--- config.mk ---
export PLATFORM = asap7
export DESIGN_NAME = serial_subtractor_flat
export DESIGN_NICKNAME = d
export VERILOG_FILES = /design/src/rtl/serial_subtractor_if.sv /design/src/rtl/serial_subtractor.sv /design/src/flat_wrapper.sv
export SDC_FILE = /design/constraint.sdc
export NUM_CORES = 1
export LEC_CHECK = 0
export BUFFER_PORTS_ARGS = -buffer_cell BUFx2_ASAP7_75t_R
export CORE_ASPECT_RATIO = 0.9
export CORE_UTILIZATION = 57
export CORNER = TC
export DETAILED_ROUTE_END_ITERATION = 8
export PLACE_DENSITY_LB_ADDON = 0.05
export SLEW_MARGIN = 20
export SYNTH_ARGS = -nofsm -noshare
export SYNTH_HDL_FRONTEND = slang
export SYNTH_SLANG_ARGS = --single-unit
--- constraint.sdc ---
# times in ps, capacitances in fF
create_clock -name clk -period 295 [get_ports clk]
set_input_delay 59 -clock clk [delete_from_list [all_inputs] [get_ports clk]]
set_output_delay 59 -clock clk [all_outputs]
set_load 1 [all_outputs]
--- src/rtl/serial_subtractor_if.sv ---
// Operand and result valid/ready channels of the bit-serial subtractor.
// The producer/consumer side uses master; the subtractor itself uses slave.
interface serial_subtractor_if #(
    parameter int WIDTH = 8
);
    logic             in_valid;
    logic             in_ready;
    logic [WIDTH-1:0] a;
    logic [WIDTH-1:0] b;
    logic             bin;
    logic             out_valid;
    logic             out_ready;
    logic [WIDTH-1:0] diff;
    logic             bout;
    logic             ovf;

    modport master (
        output in_valid, a, b, bin, out_ready,
        input  in_ready, out_valid, diff, bout, ovf
    );

    modport slave (
        input  in_valid, a, b, bin, out_ready,
        output in_ready, out_valid, diff, bout, ovf
    );
endinterface

--- src/rtl/serial_subtractor.sv ---
// Bit-serial subtractor: diff = a - b - bin, one bit per clock, LSB first,
// using a single full-subtractor cell and a registered borrow.
module serial_subtractor #(
    parameter int WIDTH = 8
) (
    input  logic                clk,
    input  logic                rst_n,
    serial_subtractor_if.slave  io
);

    localparam int            CW   = (WIDTH > 1) ? $clog2(WIDTH) : 1;
    localparam logic [CW-1:0] LAST = CW'(WIDTH - 1);

    typedef enum logic [1:0] {
        IDLE,
        RUN,
        DONE
    } state_t;

    state_t           r_state;
    logic [CW-1:0]    r_cnt;
    logic [WIDTH-1:0] r_a;
    logic [WIDTH-1:0] r_b;
    logic [WIDTH-1:0] r_shift;
    logic             r_br;
    logic [WIDTH-1:0] r_diff;
    logic             r_bout;
    logic             r_ovf;
    logic             r_in_ready;
    logic             r_out_valid;

    logic             w_ak;
    logic             w_bk;
    logic             w_d;
    logic             w_br_next;
    logic [WIDTH-1:0] w_result;

    // Operands shift right, so bit 0 is always the bit being processed;
    // on the final edge it holds the operand sign bits.
    assign w_ak      = r_a[0];
    assign w_bk      = r_b[0];
    assign w_d       = w_ak ^ w_bk ^ r_br;
    assign w_br_next = (~w_ak & w_bk) | (~(w_ak ^ w_bk) & r_br);
    assign w_result  = {w_d, r_shift[WIDTH-1:1]};

    // NOTE: every state register uses non-blocking assignment so all of them
    // update from the same pre-edge values, whatever the statement order.
    always_ff @(posedge clk or negedge rst_n) begin
        if (!rst_n) begin
            r_state     <= IDLE;
            r_cnt       <= '0;
            r_a         <= '0;
            r_b         <= '0;
            r_shift     <= '0;
            r_br        <= 1'b0;
            r_diff      <= '0;
            r_bout      <= 1'b0;
            r_ovf       <= 1'b0;
            r_in_ready  <= 1'b1;
            r_out_valid <= 1'b0;
        end else begin
            case (r_state)
                IDLE: begin
                    if (io.in_valid) begin
                        r_a        <= io.a;
                        r_b        <= io.b;
                        r_br       <= io.bin;
                        r_shift    <= '0;
                        r_cnt      <= '0;
                        r_in_ready <= 1'b0;
                        r_state    <= RUN;
                    end
                end
                RUN: begin
                    r_a     <= r_a >> 1;
                    r_b     <= r_b >> 1;
                    r_br    <= w_br_next;
                    r_shift <= w_result;
                    if (r_cnt == LAST) begin
                        r_diff      <= w_result;
                        r_bout      <= w_br_next;
                        r_ovf       <= (w_ak ^ w_bk) & (w_d ^ w_ak);
                        r_out_valid <= 1'b1;
                        r_state     <= DONE;
                    end else begin
                        r_cnt <= r_cnt + 1'b1;
                    end
                end
                DONE: begin
                    if (io.out_ready) begin
                        r_out_valid <= 1'b0;
                        r_in_ready  <= 1'b1;
                        r_state     <= IDLE;
                    end
                end
                default: begin
                    r_out_valid <= 1'b0;
                    r_in_ready  <= 1'b1;
                    r_state     <= IDLE;
                end
            endcase
        end
    end

    assign io.in_ready  = r_in_ready;
    assign io.out_valid = r_out_valid;
    assign io.diff      = r_diff;
    assign io.bout      = r_bout;
    assign io.ovf       = r_ovf;

endmodule

--- src/flat_wrapper.sv ---
// flat-port wrapper written by rule: the top's interface ports become plain ports
module serial_subtractor_flat 
#(
    parameter int WIDTH = 8
)
  (clk, rst_n, io_in_valid, io_a, io_b, io_bin, io_out_ready, io_in_ready, io_out_valid, io_diff, io_bout, io_ovf);
  serial_subtractor_if #(.WIDTH(WIDTH)) io_i ();
  input  logic clk;
  input  logic rst_n;
  input wire logic [$bits(io_i.in_valid)-1:0] io_in_valid;
  input wire logic [$bits(io_i.a)-1:0] io_a;
  input wire logic [$bits(io_i.b)-1:0] io_b;
  input wire logic [$bits(io_i.bin)-1:0] io_bin;
  input wire logic [$bits(io_i.out_ready)-1:0] io_out_ready;
  output wire logic [$bits(io_i.in_ready)-1:0] io_in_ready;
  output wire logic [$bits(io_i.out_valid)-1:0] io_out_valid;
  output wire logic [$bits(io_i.diff)-1:0] io_diff;
  output wire logic [$bits(io_i.bout)-1:0] io_bout;
  output wire logic [$bits(io_i.ovf)-1:0] io_ovf;
  assign io_i.in_valid = io_in_valid;
  assign io_i.a = io_a;
  assign io_i.b = io_b;
  assign io_i.bin = io_bin;
  assign io_i.out_ready = io_out_ready;
  assign io_in_ready = io_i.in_ready;
  assign io_out_valid = io_i.out_valid;
  assign io_diff = io_i.diff;
  assign io_bout = io_i.bout;
  assign io_ovf = io_i.ovf;
  serial_subtractor #(.WIDTH(WIDTH)) u_core (.clk(clk), .rst_n(rst_n), .io(io_i));
endmodule
# Yosys cells after proc, flatten, opt, wreduce, memory -nomap -nowiden
# Index checks and enable logic that the tools add are counted.
[word_totals]
ff_bits = 42
wordCells = 59
[classes]
bitwise = 11
eq_ne = 7
muxes = 21
add_sub_neg = 1
n_reduce_logical = 8
[ops]
columns = ["op", "count"]
rows = [
  ["one-hot mux 8 bit (2 select lines)", 3],
  ["two-way mux 8 bit", 3],
  ["AND reduction 3 bit", 4],
  ["two-way mux 2 bit", 3],
  ["two-way mux 3 bit", 2],
  ["!= test 2 bit (second input constant)", 3],
  ["one-hot mux 1 bit (3 select lines)", 2],
  ["one-hot mux 2 bit (3 select lines)", 1],
  ["one-hot mux 3 bit (2 select lines)", 1],
  ["two-way mux 1 bit", 5],
  ["NOT 1 bit", 4],
  ["AND reduction 2 bit", 2],
  ["adder 3 x 1 -> 3 bit (second input constant)", 1],
  ["bitwise AND 1 bit", 3],
  ["== test 3 bit (second input constant)", 1],
  ["bitwise XOR 1 bit", 3],
  ["== test 2 x 1 -> 1 bit (second input constant)", 1],
  ["== test 2 bit (second input constant)", 1],
  ["logical NOT 2 bit", 1],
  ["!= test 2 x 1 -> 1 bit (second input constant)", 1],
  ["one-hot mux 1 bit (2 select lines)", 1],
  ["nonzero test 2 bit", 1],
  ["OR 1 bit", 1],
]

# Depth between registers and ports, before layout
# Gate-level depths: netlist (run 1).
[depth]
word_depth = 5
depth_mapped = 5
depth_no_buf = 5

# Worst setup path before layout (run 1)
# No wires, ideal clock.
[synth_path]
path_type = "reg2reg"
start = "register u_core.r_state[1]"
end = "register u_core.r_b[2]"
arrival_ps = 199.8
synth_period_minus_slack_ps = 225.6
setup_time_ps = 25.8
slack_ps = 69.4
path_stages_with_launch = 6
path_buffers = 2
path_cell_list = "DFFASRHQNx1 BUFx6f OA21x2 BUFx12f OA211x2 AOI21x1"
[synth_between]
elab_chain_cells = 3
elab_cells_between_ends = 6
classes_between = "eq/ne: 2; mux: 1; reduce/logical: 3"
[synth_lines]
columns = ["element", "line", "source"]
rows = [
  ["start: declaration", "serial_subtractor.sv:20", "state_t r_state;"],
  ["start signal: assignment", "serial_subtractor.sv:50", "r_state <= IDLE;"],
  ["start signal: assignment", "serial_subtractor.sv:71", "r_state <= RUN;"],
  ["start signal: assignment", "serial_subtractor.sv:84", "r_state <= DONE;"],
  ["== test 2 x 1 -> 1 bit / logical NOT 2 bit (equally long branches)", "serial_subtractor.sv:62", "case (r_state)"],
  ["nonzero test 2 bit (no source line) / != test 2 bit (equally long branches)", "--", ""],
  ["AND reduction 2 bit (no source line)", "--", ""],
  ["end signal: assignment", "serial_subtractor.sv:66", "r_b <= io.b;"],
  ["end signal: assignment", "serial_subtractor.sv:76", "r_b <= r_b >> 1;"],
  ["end: declaration", "serial_subtractor.sv:23", "logic [WIDTH-1:0] r_b;"],
]
# Several ways; a longest one is shown, not always the timed one.
# A chain may end at the register's enable or synchronous reset.

# Worst setup path in the final report (run 1)
[layout_path]
start = "register u_core.r_state[1]"
end = "register u_core.r_a[2]"
[layout_between]
elab_chain_cells = 3
elab_cells_between_ends = 6
classes_between = "eq/ne: 2; mux: 1; reduce/logical: 3"
[layout_lines]
columns = ["element", "line", "source"]
rows = [
  ["== test 2 x 1 -> 1 bit / logical NOT 2 bit (equally long branches)", "serial_subtractor.sv:62", ""],
  ["nonzero test 2 bit (no source line) / != test 2 bit (equally long branches)", "--", ""],
  ["AND reduction 2 bit (no source line)", "--", ""],
  ["end signal: assignment", "serial_subtractor.sv:65", "r_a <= io.a;"],
  ["end signal: assignment", "serial_subtractor.sv:75", "r_a <= r_a >> 1;"],
  ["end: declaration", "serial_subtractor.sv:22", "logic [WIDTH-1:0] r_a;"],
]
# Several ways; a longest one is shown, not always the timed one.

==> results of run 1 <==
[logic make-up after synthesis]
group / after synthesis / share of synthesized area
compound gates: 63 / 0.248
fa+ha+maj: 1 / 0.00701
buf+inv: 47 / 0.0956
flops: 41 / 0.534
other cells: 1 / 0.00150
simple gates: 37 / 0.114
[through the flow]
step | worst slack [ps] | cell area [um2] | total power [mW] | hold WS (ps)
6_report | 36.2 | 34.4 | 0.882 | 20.6
5_1_grt | 30.3 | 34.4 | 0.917 | 16.6
4_1_cts | 39.2 | 34.4 | 0.884 | 19.5
3_5_place_dp | 41.3 | 33.8 | 0.808 | 57.5
3_3_place_gp | 43.1 | 33.8 | 0.802 | 57.5
2_1_floorplan | 69.4 | 30.9 | 0.762 | 32.3
[path summary, 6_finish.rpt]
path	slack [ps]	endpoint
worst max-delay path	36	u_core.r_a[2]
worst min-delay path	21	u_core.r_b[7]
worst max register to register	36	u_core.r_a[2]
worst min register to register	54	u_core.r_b[5]
max in group asynchronous	185	u_core.io.in_ready
min in group asynchronous	33	u_core.r_a[7]
[report_power, final]
part / switching (mW) / internal (mW) / leakage (nW)
logic: 0.224 / 0.222 / 12.1
clock network: 0.0589 / 0.0227 / 0.648
registers: 0.0703 / 0.284 / 7.12
[area by class of cell]
cell class	instances	area, um2	share of cell area
Sequential cell	41	15.5	0.452
Multi-Input combinational cell	101	10.8	0.313
Timing Repair Buffer	36	2.68	0.0779
Tie cell	41	1.79	0.0521
Inverter	36	1.62	0.0470
Tap cell	48	1.40	0.0407
Clock buffer	5	0.365	0.0106
Clock inverter	3	0.262	0.00762
[sequential cells by signal (all words and copies together), names as in the netlist]
name / cells
u_core.io.in_ready: 1
u_core.r_b: 8
u_core.io.ovf: 1
u_core.r_shift: 7
u_core.r_cnt: 3
u_core.io.diff: 8
u_core.io.out_valid: 1
u_core.io.bout: 1
u_core.r_a: 8
u_core.r_br: 1
u_core.r_state: 2
[synth_stat cells (2+ instances only)]
library cell   n  area [um2]
OR3x1         15        1.31
AO32x1         4       0.467
INVx1         34        1.49
OA21x2        11        1.12
BUFx6f         2       0.292
OAI21x1        3       0.350
AO21x1         5       0.437
DFFASRHQNx1   41        15.5
OA211x2       16        1.87
NOR2x1         4       0.350
NAND2x1        9       0.787
AND2x2         4       0.350
OAI22x1        6       0.875
BUFx3          2       0.175
BUFx2          6       0.437
AOI21x1       16        1.87
[routing by layer]
metal,part of all wire,global-route usage
M2,0.37,0.173
M3,0.46,0.134
M4,0.12,0.0315
M5,0.043,0.0262
M6,0,0
M7,0,0
[cells in the final DEF, fill, tap and decap left out, types with 2 or more instances in the layout]
| cell type | n |
|---|---|
| DFFASRHQNx1 | 41 |
| AO21x1 | 5 |
| TIEHIx1 | 41 |
| OA21x2 | 11 |
| INVx3 | 2 |
| AOI21x1 | 16 |
| OA211x2 | 16 |
| OR3x1 | 15 |
| INVx1 | 34 |
| BUFx3 | 4 |
| AO32x1 | 4 |
| NAND2x1 | 9 |
| NOR2x1 | 4 |
| BUFx2 | 37 |
| OAI22x1 | 6 |
| AND2x2 | 4 |
| OAI21x1 | 3 |
==> reports/metrics.csv, run 1 <==
stage,metric,value,unit
outcome,status,"finished, final reports clean",
clock_network,insertion delay to the later sink of the worst-skew pair,55,ps
layout,share of layout cells above drive strength 1,0.304,
clock_network,cts hold-fix bufs,0,
floorplanning,Top-Level Pins,33,
min_path,Hold Crit Depth,2,
routing,M4 WL,54,um
synthesis,Synth Area per Inst,0.153,um2
worst_setup_path,WP data required,332,ps
clock_network,TritonCTS buffer count,5,
worst_setup_path,worst path bufs/invs,0,
clock_network,H-tree depth,2,
routing,drt pass-1 iters,4,
clock_network,CTS Buffer Depth,2,
worst_setup_path,crit path cell chain,OA21x2 -> OA211x2 -> AOI21x1,
timing,Worst Skew,5.19,ps
flow_run,max_cap viols,0,
clock_network,setup repair bufs after CTS,0,
clock_network,Clock transition at path regs,40,ps
worst_setup_path,Crit path max-delay family,compound AO/OA/AOI/OAI gates,
worst_setup_path,Worst Path Arrival,296,ps
worst_setup_path,Slowest cell on crit path,DFFASRHQNx1,
layout,final std cells w/o fill,311,
placement,Final GP Congestion,0.508,
global_routing,gr usage total,0.0736,
routing,number of routed nets with antenna violations,0,
timing,fmax,3860,MHz
timing,Slew @ Worst Pin,181,ps
floorplanning,die area,83.7,um2
routing,M3 routed wirelength,214,um
worst_setup_path,reg2reg start,u_core.r_state[1],
synthesis,Mapped Cells,190,
clock_network,Clock Tree Root,BUFx2,
synthesis,post-synthesis cell area,29.1,um2
floorplanning,Die H,8.78,um
layout,Nets,284,
synthesis,top_reg_cell synth,DFFASRHQNx1,
timing,Final period util,0.877,
layout,fillers,272,
min_path,Hold Crit Start,io_b[7],
global_routing,pin count of the biggest net entering global routing,42,
routing,DRC viols,0,
global_routing,vias in the first global route,1823,
timing,final setup fails,0,
layout,Diodes inserted,0,
routing,detailed-route via count,1960,
timing,final hold vios,0,
routing,final WL,461,um
worst_setup_path,Critical Path Source Type,register,
timing,max-slew violation count,0,
floorplanning,die width,9.54,um
worst_setup_path,crit-path max FO,22,
power_and_ir_drop,Leak,19.9,nW
routing,WL/cell,1.48,um
clock_network,clk sinks,41,
clock_network,post_cts resized,0,
floorplanning,FP Rows,24,
layout,Final Core Density,0.708,
routing,via-per-instance ratio,6.30,
synthesis,post-synthesis sequential area ratio,0.534,
routing,WL M2,171,um
floorplanning,Initial Util,0.599,
worst_setup_path,Crit Path Category,reg -> reg,
placement,Inst Count DP,303,
worst_setup_path,Critical Path End Type,register,
power_and_ir_drop,Cell Pwr Density,25600,mW/mm2
min_path,Hold Crit Class,in -> reg,
routing,1st-iter DRT viols,25,
timing,setup TNS,0,ps
worst_setup_path,CP peak stage delay,100,ps
clock_network,CTS tree,done,
global_routing,GRT Residual Overflow,0,
worst_setup_path,FF-to-FF path depth,3,
floorplanning,core area,48.6,um2
worst_setup_path,Crit path depth,3,
synthesis,post-synth cell types,28,
power_and_ir_drop,Worst IR Drop VDD,5.54,mV
timing,RSZ-0062 raised after global routing,no,
placement,hpwl dp,329,um
global_routing,first-pass GRT wire length,794,um
synthesis,Synth Register Bits,41,
placement,IO Port Bufs,32,
timing,post-layout min period,259,ps
synthesis,Synth Warn #,1,
worst_setup_path,worst setup path startpoint,u_core.r_state[1],
timing,relative slew slack,0.433,
layout,Synth-to-Final Area Change,18.2,%
synthesis,"FFs w/ async S/R, synth",1.00,
No activity file was read; power rests on OpenSTA's default activity.
==> run 2, diff against run 1 <==
--- a/config.mk
+++ b/config.mk
@@ -5,6 +5,7 @@
 export SDC_FILE = /design/constraint.sdc
 export NUM_CORES = 1
 export LEC_CHECK = 0
+export ABC_AREA = 1
 export BUFFER_PORTS_ARGS = -buffer_cell BUFx2_ASAP7_75t_R
 export CORE_ASPECT_RATIO = 0.9
 export CORE_UTILIZATION = 57
==> run 2 against run 1 <==
- clock power rose by 0.5%
- hold slack got worse by 0.43 ps
- sequential cell count did not move
- cell count rose by 4.8%
- die area rose by 3.6%
- worst setup slack improved by 13 ps
- total power fell by 6.7%
- non-clock buffer count did not move
- clock skew rose by 0.25 ps
- global-route usage fell by 0.32 points
- sequential share of layout area fell by 2.2 points
- combinational power fell by 5.2%
- critical endpoint is now u_core.r_b[2]
- largest cell class unchanged
- highest routed layer unchanged
==> reports/metrics.csv, run 2 <==
stage,metric,value,unit,change
clock_network,CTS Buffer Depth,2,,unchanged
clock_network,H-tree depth,2,,unchanged
placement,Inst Count DP,319,,was 303
floorplanning,core area,51.8,um2,was 48.6 um2
power_and_ir_drop,Worst IR Drop VDD,7.07,mV,was 5.54 mV
worst_setup_path,crit path cell chain,INVx3 -> AOI21x1 -> INVx1 -> AND2x2 -> AOI21x1,,was OA21x2 -> OA211x2 -> AOI21x1
timing,Worst Skew,5.45,ps,was 5.19 ps
power_and_ir_drop,Design Power,823,uW,was 882 uW
clock_network,insertion delay to the later sink of the worst-skew pair,53,ps,was 55 ps
worst_setup_path,Crit path max-delay family,flip-flops,,was compound AO/OA/AOI/OAI gates
synthesis,ranking of synthesized cells by area,"DFFASRHQNx1 51%, OAI21x1 11%, NAND2x1 8.3%",,"was DFFASRHQNx1 53%, AOI21x1 6.4%, OA211x2 6.4%"
synthesis,leading area contributor after synthesis,DFFASRHQNx1,,unchanged
global_routing,gr usage total,0.0704,,was 0.0736
worst_setup_path,Critical Path End Type,register,,unchanged
clock_network,CTS tree,done,,unchanged
synthesis,"top cells by count, synth","41 x DFFASRHQNx1, 33 x INVx1, 29 x NAND2x1, 28 x OAI21x1, 18 x AOI21x1",,"was 41 x DFFASRHQNx1, 34 x INVx1, 16 x AOI21x1, 16 x OA211x2, 15 x OR3x1"
power_and_ir_drop,Sw Share,0.437,,was 0.401
clock_network,clk sinks,41,,unchanged
power_and_ir_drop,Int Pwr,463,uW,was 528 uW
layout,final std cells w/o fill,326,,was 311
synthesis,post-synth cell types,21,,was 28
worst_setup_path,crit-path max FO,21,,was 22
timing,max-slew violation count,0,,unchanged
min_path,Hold Crit Class,in -> reg,,unchanged
layout,Synth-to-Final Area Change,18.7,%,was 18.2%
routing,drt pass-1 iters,2,,was 4
timing,fmax,4060,MHz,was 3860 MHz
worst_setup_path,CP peak stage delay,75,ps,was 100 ps
power_and_ir_drop,Seq pwr share,0.386,,was 0.401
worst_setup_path,Worst path most repeated cell,AOI21x1,,
layout,Nets,298,,was 284
timing,RSZ-0062 raised after global routing,no,,unchanged
routing,detailed-route via count,1902,,"was 1,960"
floorplanning,die width,9.71,um,was 9.54 um
routing,WL/cell,1.39,um,was 1.48 um
worst_setup_path,Worst Path Arrival,280,ps,was 296 ps
worst_setup_path,Crit path depth,5,,was 3
power_and_ir_drop,Leak,22.2,nW,was 19.9 nW
timing,relative slew slack,0.488,,was 0.433
floorplanning,Die H,8.94,um,was 8.78 um
worst_setup_path,flop2flop setup slack,49,ps,was 36 ps
routing,DRC viols,0,,unchanged
synthesis,"FFs w/ async S/R, synth",1.00,,unchanged
worst_setup_path,Crit Path Category,reg -> reg,,unchanged
worst_setup_path,worst path bufs/invs,2,,was 0
synthesis,post-synthesis sequential area ratio,0.510,,was 0.534
synthesis,top_reg_cell synth,DFFASRHQNx1,,unchanged
flow_run,max_cap viols,0,,unchanged
clock_network,TritonCTS buffer count,5,,unchanged
layout,Diodes inserted,0,,unchanged
placement,Final GP Congestion,0.529,,was 0.508
outcome,status,"finished, final reports clean",,unchanged
synthesis,Synth Area per Inst,0.151,um2,was 0.153 um2
timing,final worst slack,49.0,ps,was 36.2 ps
timing,Slew @ Worst Pin,164,ps,was 181 ps
timing,final hold vios,0,,unchanged
placement,dpl ws,53.2,ps,was 41.3 ps
floorplanning,Initial Util,0.588,,was 0.599
worst_setup_path,reg2reg start,u_core.r_state[1],,unchanged
routing,1st-iter DRT viols,28,,was 25
placement,hpwl dp,343,um,was 329 um
synthesis,top cell type's share of synthesized area,0.510,,was 0.534
worst_setup_path,Worst Setup EP,u_core.r_b[2],,was u_core.r_a[2]
worst_setup_path,WP data required,329,ps,was 332 ps
floorplanning,Top-Level Pins,33,,unchanged
worst_setup_path,Slowest cell on crit path,DFFASRHQNx1,,unchanged
clock_network,Clock Tree Root,BUFx2,,unchanged
layout,fillers,286,,was 272
layout,sequential cell area,15.5,um2,unchanged
timing,Final period util,0.834,,was 0.877
power_and_ir_drop,Cell Pwr Density,22700,mW/mm2,"was 25,600 mW/mm2"
synthesis,Synth Warn #,1,,unchanged
power_and_ir_drop,Clock Power Share,0.100,,was 0.093
synthesis,Mapped Cells,202,,was 190
global_routing,GRT Residual Overflow,0,,unchanged
clock_network,cts hold-fix bufs,0,,unchanged
routing,number of routed nets with antenna violations,0,,unchanged
timing,setup TNS,0,ps,unchanged
synthesis,"count leader, synth",DFFASRHQNx1,,unchanged
timing,final setup fails,0,,unchanged
global_routing,pin count of the biggest net entering global routing,39,,was 42
clock_network,setup repair bufs after CTS,0,,unchanged
layout,multi-input logic area,12.3,um2,was 10.8 um2
worst_setup_path,Critical Path Source Type,register,,unchanged
global_routing,vias in the first global route,1760,,"was 1,823"
global_routing,first-pass GRT wire length,779,um,was 794 um
worst_setup_path,r2r endpoint,u_core.r_b[2],,was u_core.r_a[2]
worst_setup_path,FF-to-FF path depth,5,,was 3
synthesis,post-synthesis cell area,30.5,um2,was 29.1 um2
placement,IO Port Bufs,32,,unchanged
power_and_ir_drop,Psw,360,uW,was 353 uW
routing,via-per-instance ratio,5.83,,was 6.30
timing,post-layout min period,246,ps,was 259 ps
worst_setup_path,worst setup path startpoint,u_core.r_state[1],,unchanged
floorplanning,FP Rows,25,,was 24
layout,most frequent cells in the layout,"41 x DFFASRHQNx1, 41 x TIEHIx1, 38 x BUFx2",,"was 41 x DFFASRHQNx1, 41 x TIEHIx1, 37 x BUFx2"
layout,share of layout cells above drive strength 1,0.232,,was 0.304
floorplanning,die area,86.7,um2,was 83.7 um2
clock_network,post_cts resized,0,,unchanged
layout,Final Core Density,0.699,,was 0.708
routing,final WL,454,um,was 461 um
synthesis,Synth Register Bits,41,,unchanged
clock_network,Clock transition at path regs,36,ps,was 40 ps
power_and_ir_drop,combinational power share,0.514,,was 0.506
-- run 2: cell count changes after synthesis, moves of 3 or more --
cell / previous run / this run
OAI21x1: 3 / 28
AO21x1: 5 / 1
OR3x1: 15 / 2
OA21x2: 11 / 1
NOR2x2: 0 / 3
AO22x1: 0 / 9
OAI22x1: 6 / 0
NAND2x1: 9 / 29
AO32x1: 4 / 0
AND2x2: 4 / 13
OA211x2: 16 / 0
BUFx2: 6 / 3
-- run 2: layer usage --
layer / vias up / global-route usage / routed length (um)
M1: 735 / - / -
M2: 1040 / 0.157 / 176
M3: 102 / 0.137 / 217
M4: 25 / 0.0243 / 41
M5: 0 / 0.0267 / 19
M6: 0 / 0 / 0
M7: - / 0 / 0
-- run 2: stage by stage --
stage	area [um2]	hold slack, ps
2_1_floorplan	32.2	32.3
3_3_place_gp	35.5	56.9
3_5_place_dp	35.5	57.0
4_1_cts	36.2	19.4
5_1_grt	36.2	16.8
6_report	36.2	20.2
-- run 2: how the worst min path moves through the flow --
stage                     slack (ps)  depth (start not counted)               from                 end
after floorplan                   32                          0              rst_n  u_core.io.in_ready
after global placement            57                          1  u_core.io.diff[5]   u_core.io.diff[5]
after detailed placement          57                          1     u_core.io.bout      u_core.io.bout
after CTS                         19                          2            io_a[7]       u_core.r_a[7]
after global routing              17                          2            io_a[7]       u_core.r_a[7]
final                             20                          3            io_a[0]       u_core.r_a[0]
-- run 2: logic make-up (layout without fill, tap and decap cells) --
| kind of cell | count (synthesis) | count (layout) | synth area share |
|---|---|---|---|
| AOI/OAI and AO/OA | 57 | 57 | 0.221 |
| buffers and inverters | 44 | 78 | 0.0843 |
| DFF | 41 | 41 | 0.510 |
| other | 1 | 41 | 0.00144 |
| and+or+nand+nor | 58 | 58 | 0.176 |
| adders and majority gates | 1 | 1 | 0.00670 |
-- run 2: final cells by class --
cell class | count | area share
Multi-Input combinational cell | 116 | 0.340
Tie cell | 41 | 0.0496
Clock buffer | 7 | 0.0169
Tap cell | 50 | 0.0403
Timing Repair Buffer | 36 | 0.0790
Inverter | 35 | 0.0440
Sequential cell | 41 | 0.430
-- run 2: power groups by stage --
stage	Clock, mW	Sequential (mW)	Combinational [mW]
after global routing	0.0867	0.322	0.449
after detailed placement	0	0.324	0.427
after floorplan	0	0.317	0.379
after global placement	0	0.323	0.423
after CTS	0.0828	0.318	0.427
final	0.0820	0.318	0.423
-- run 2: worst min-delay path, stage by stage --
cell and delay, ps:
BUFx2 16, OAI21x1 12, AOI21x1 8
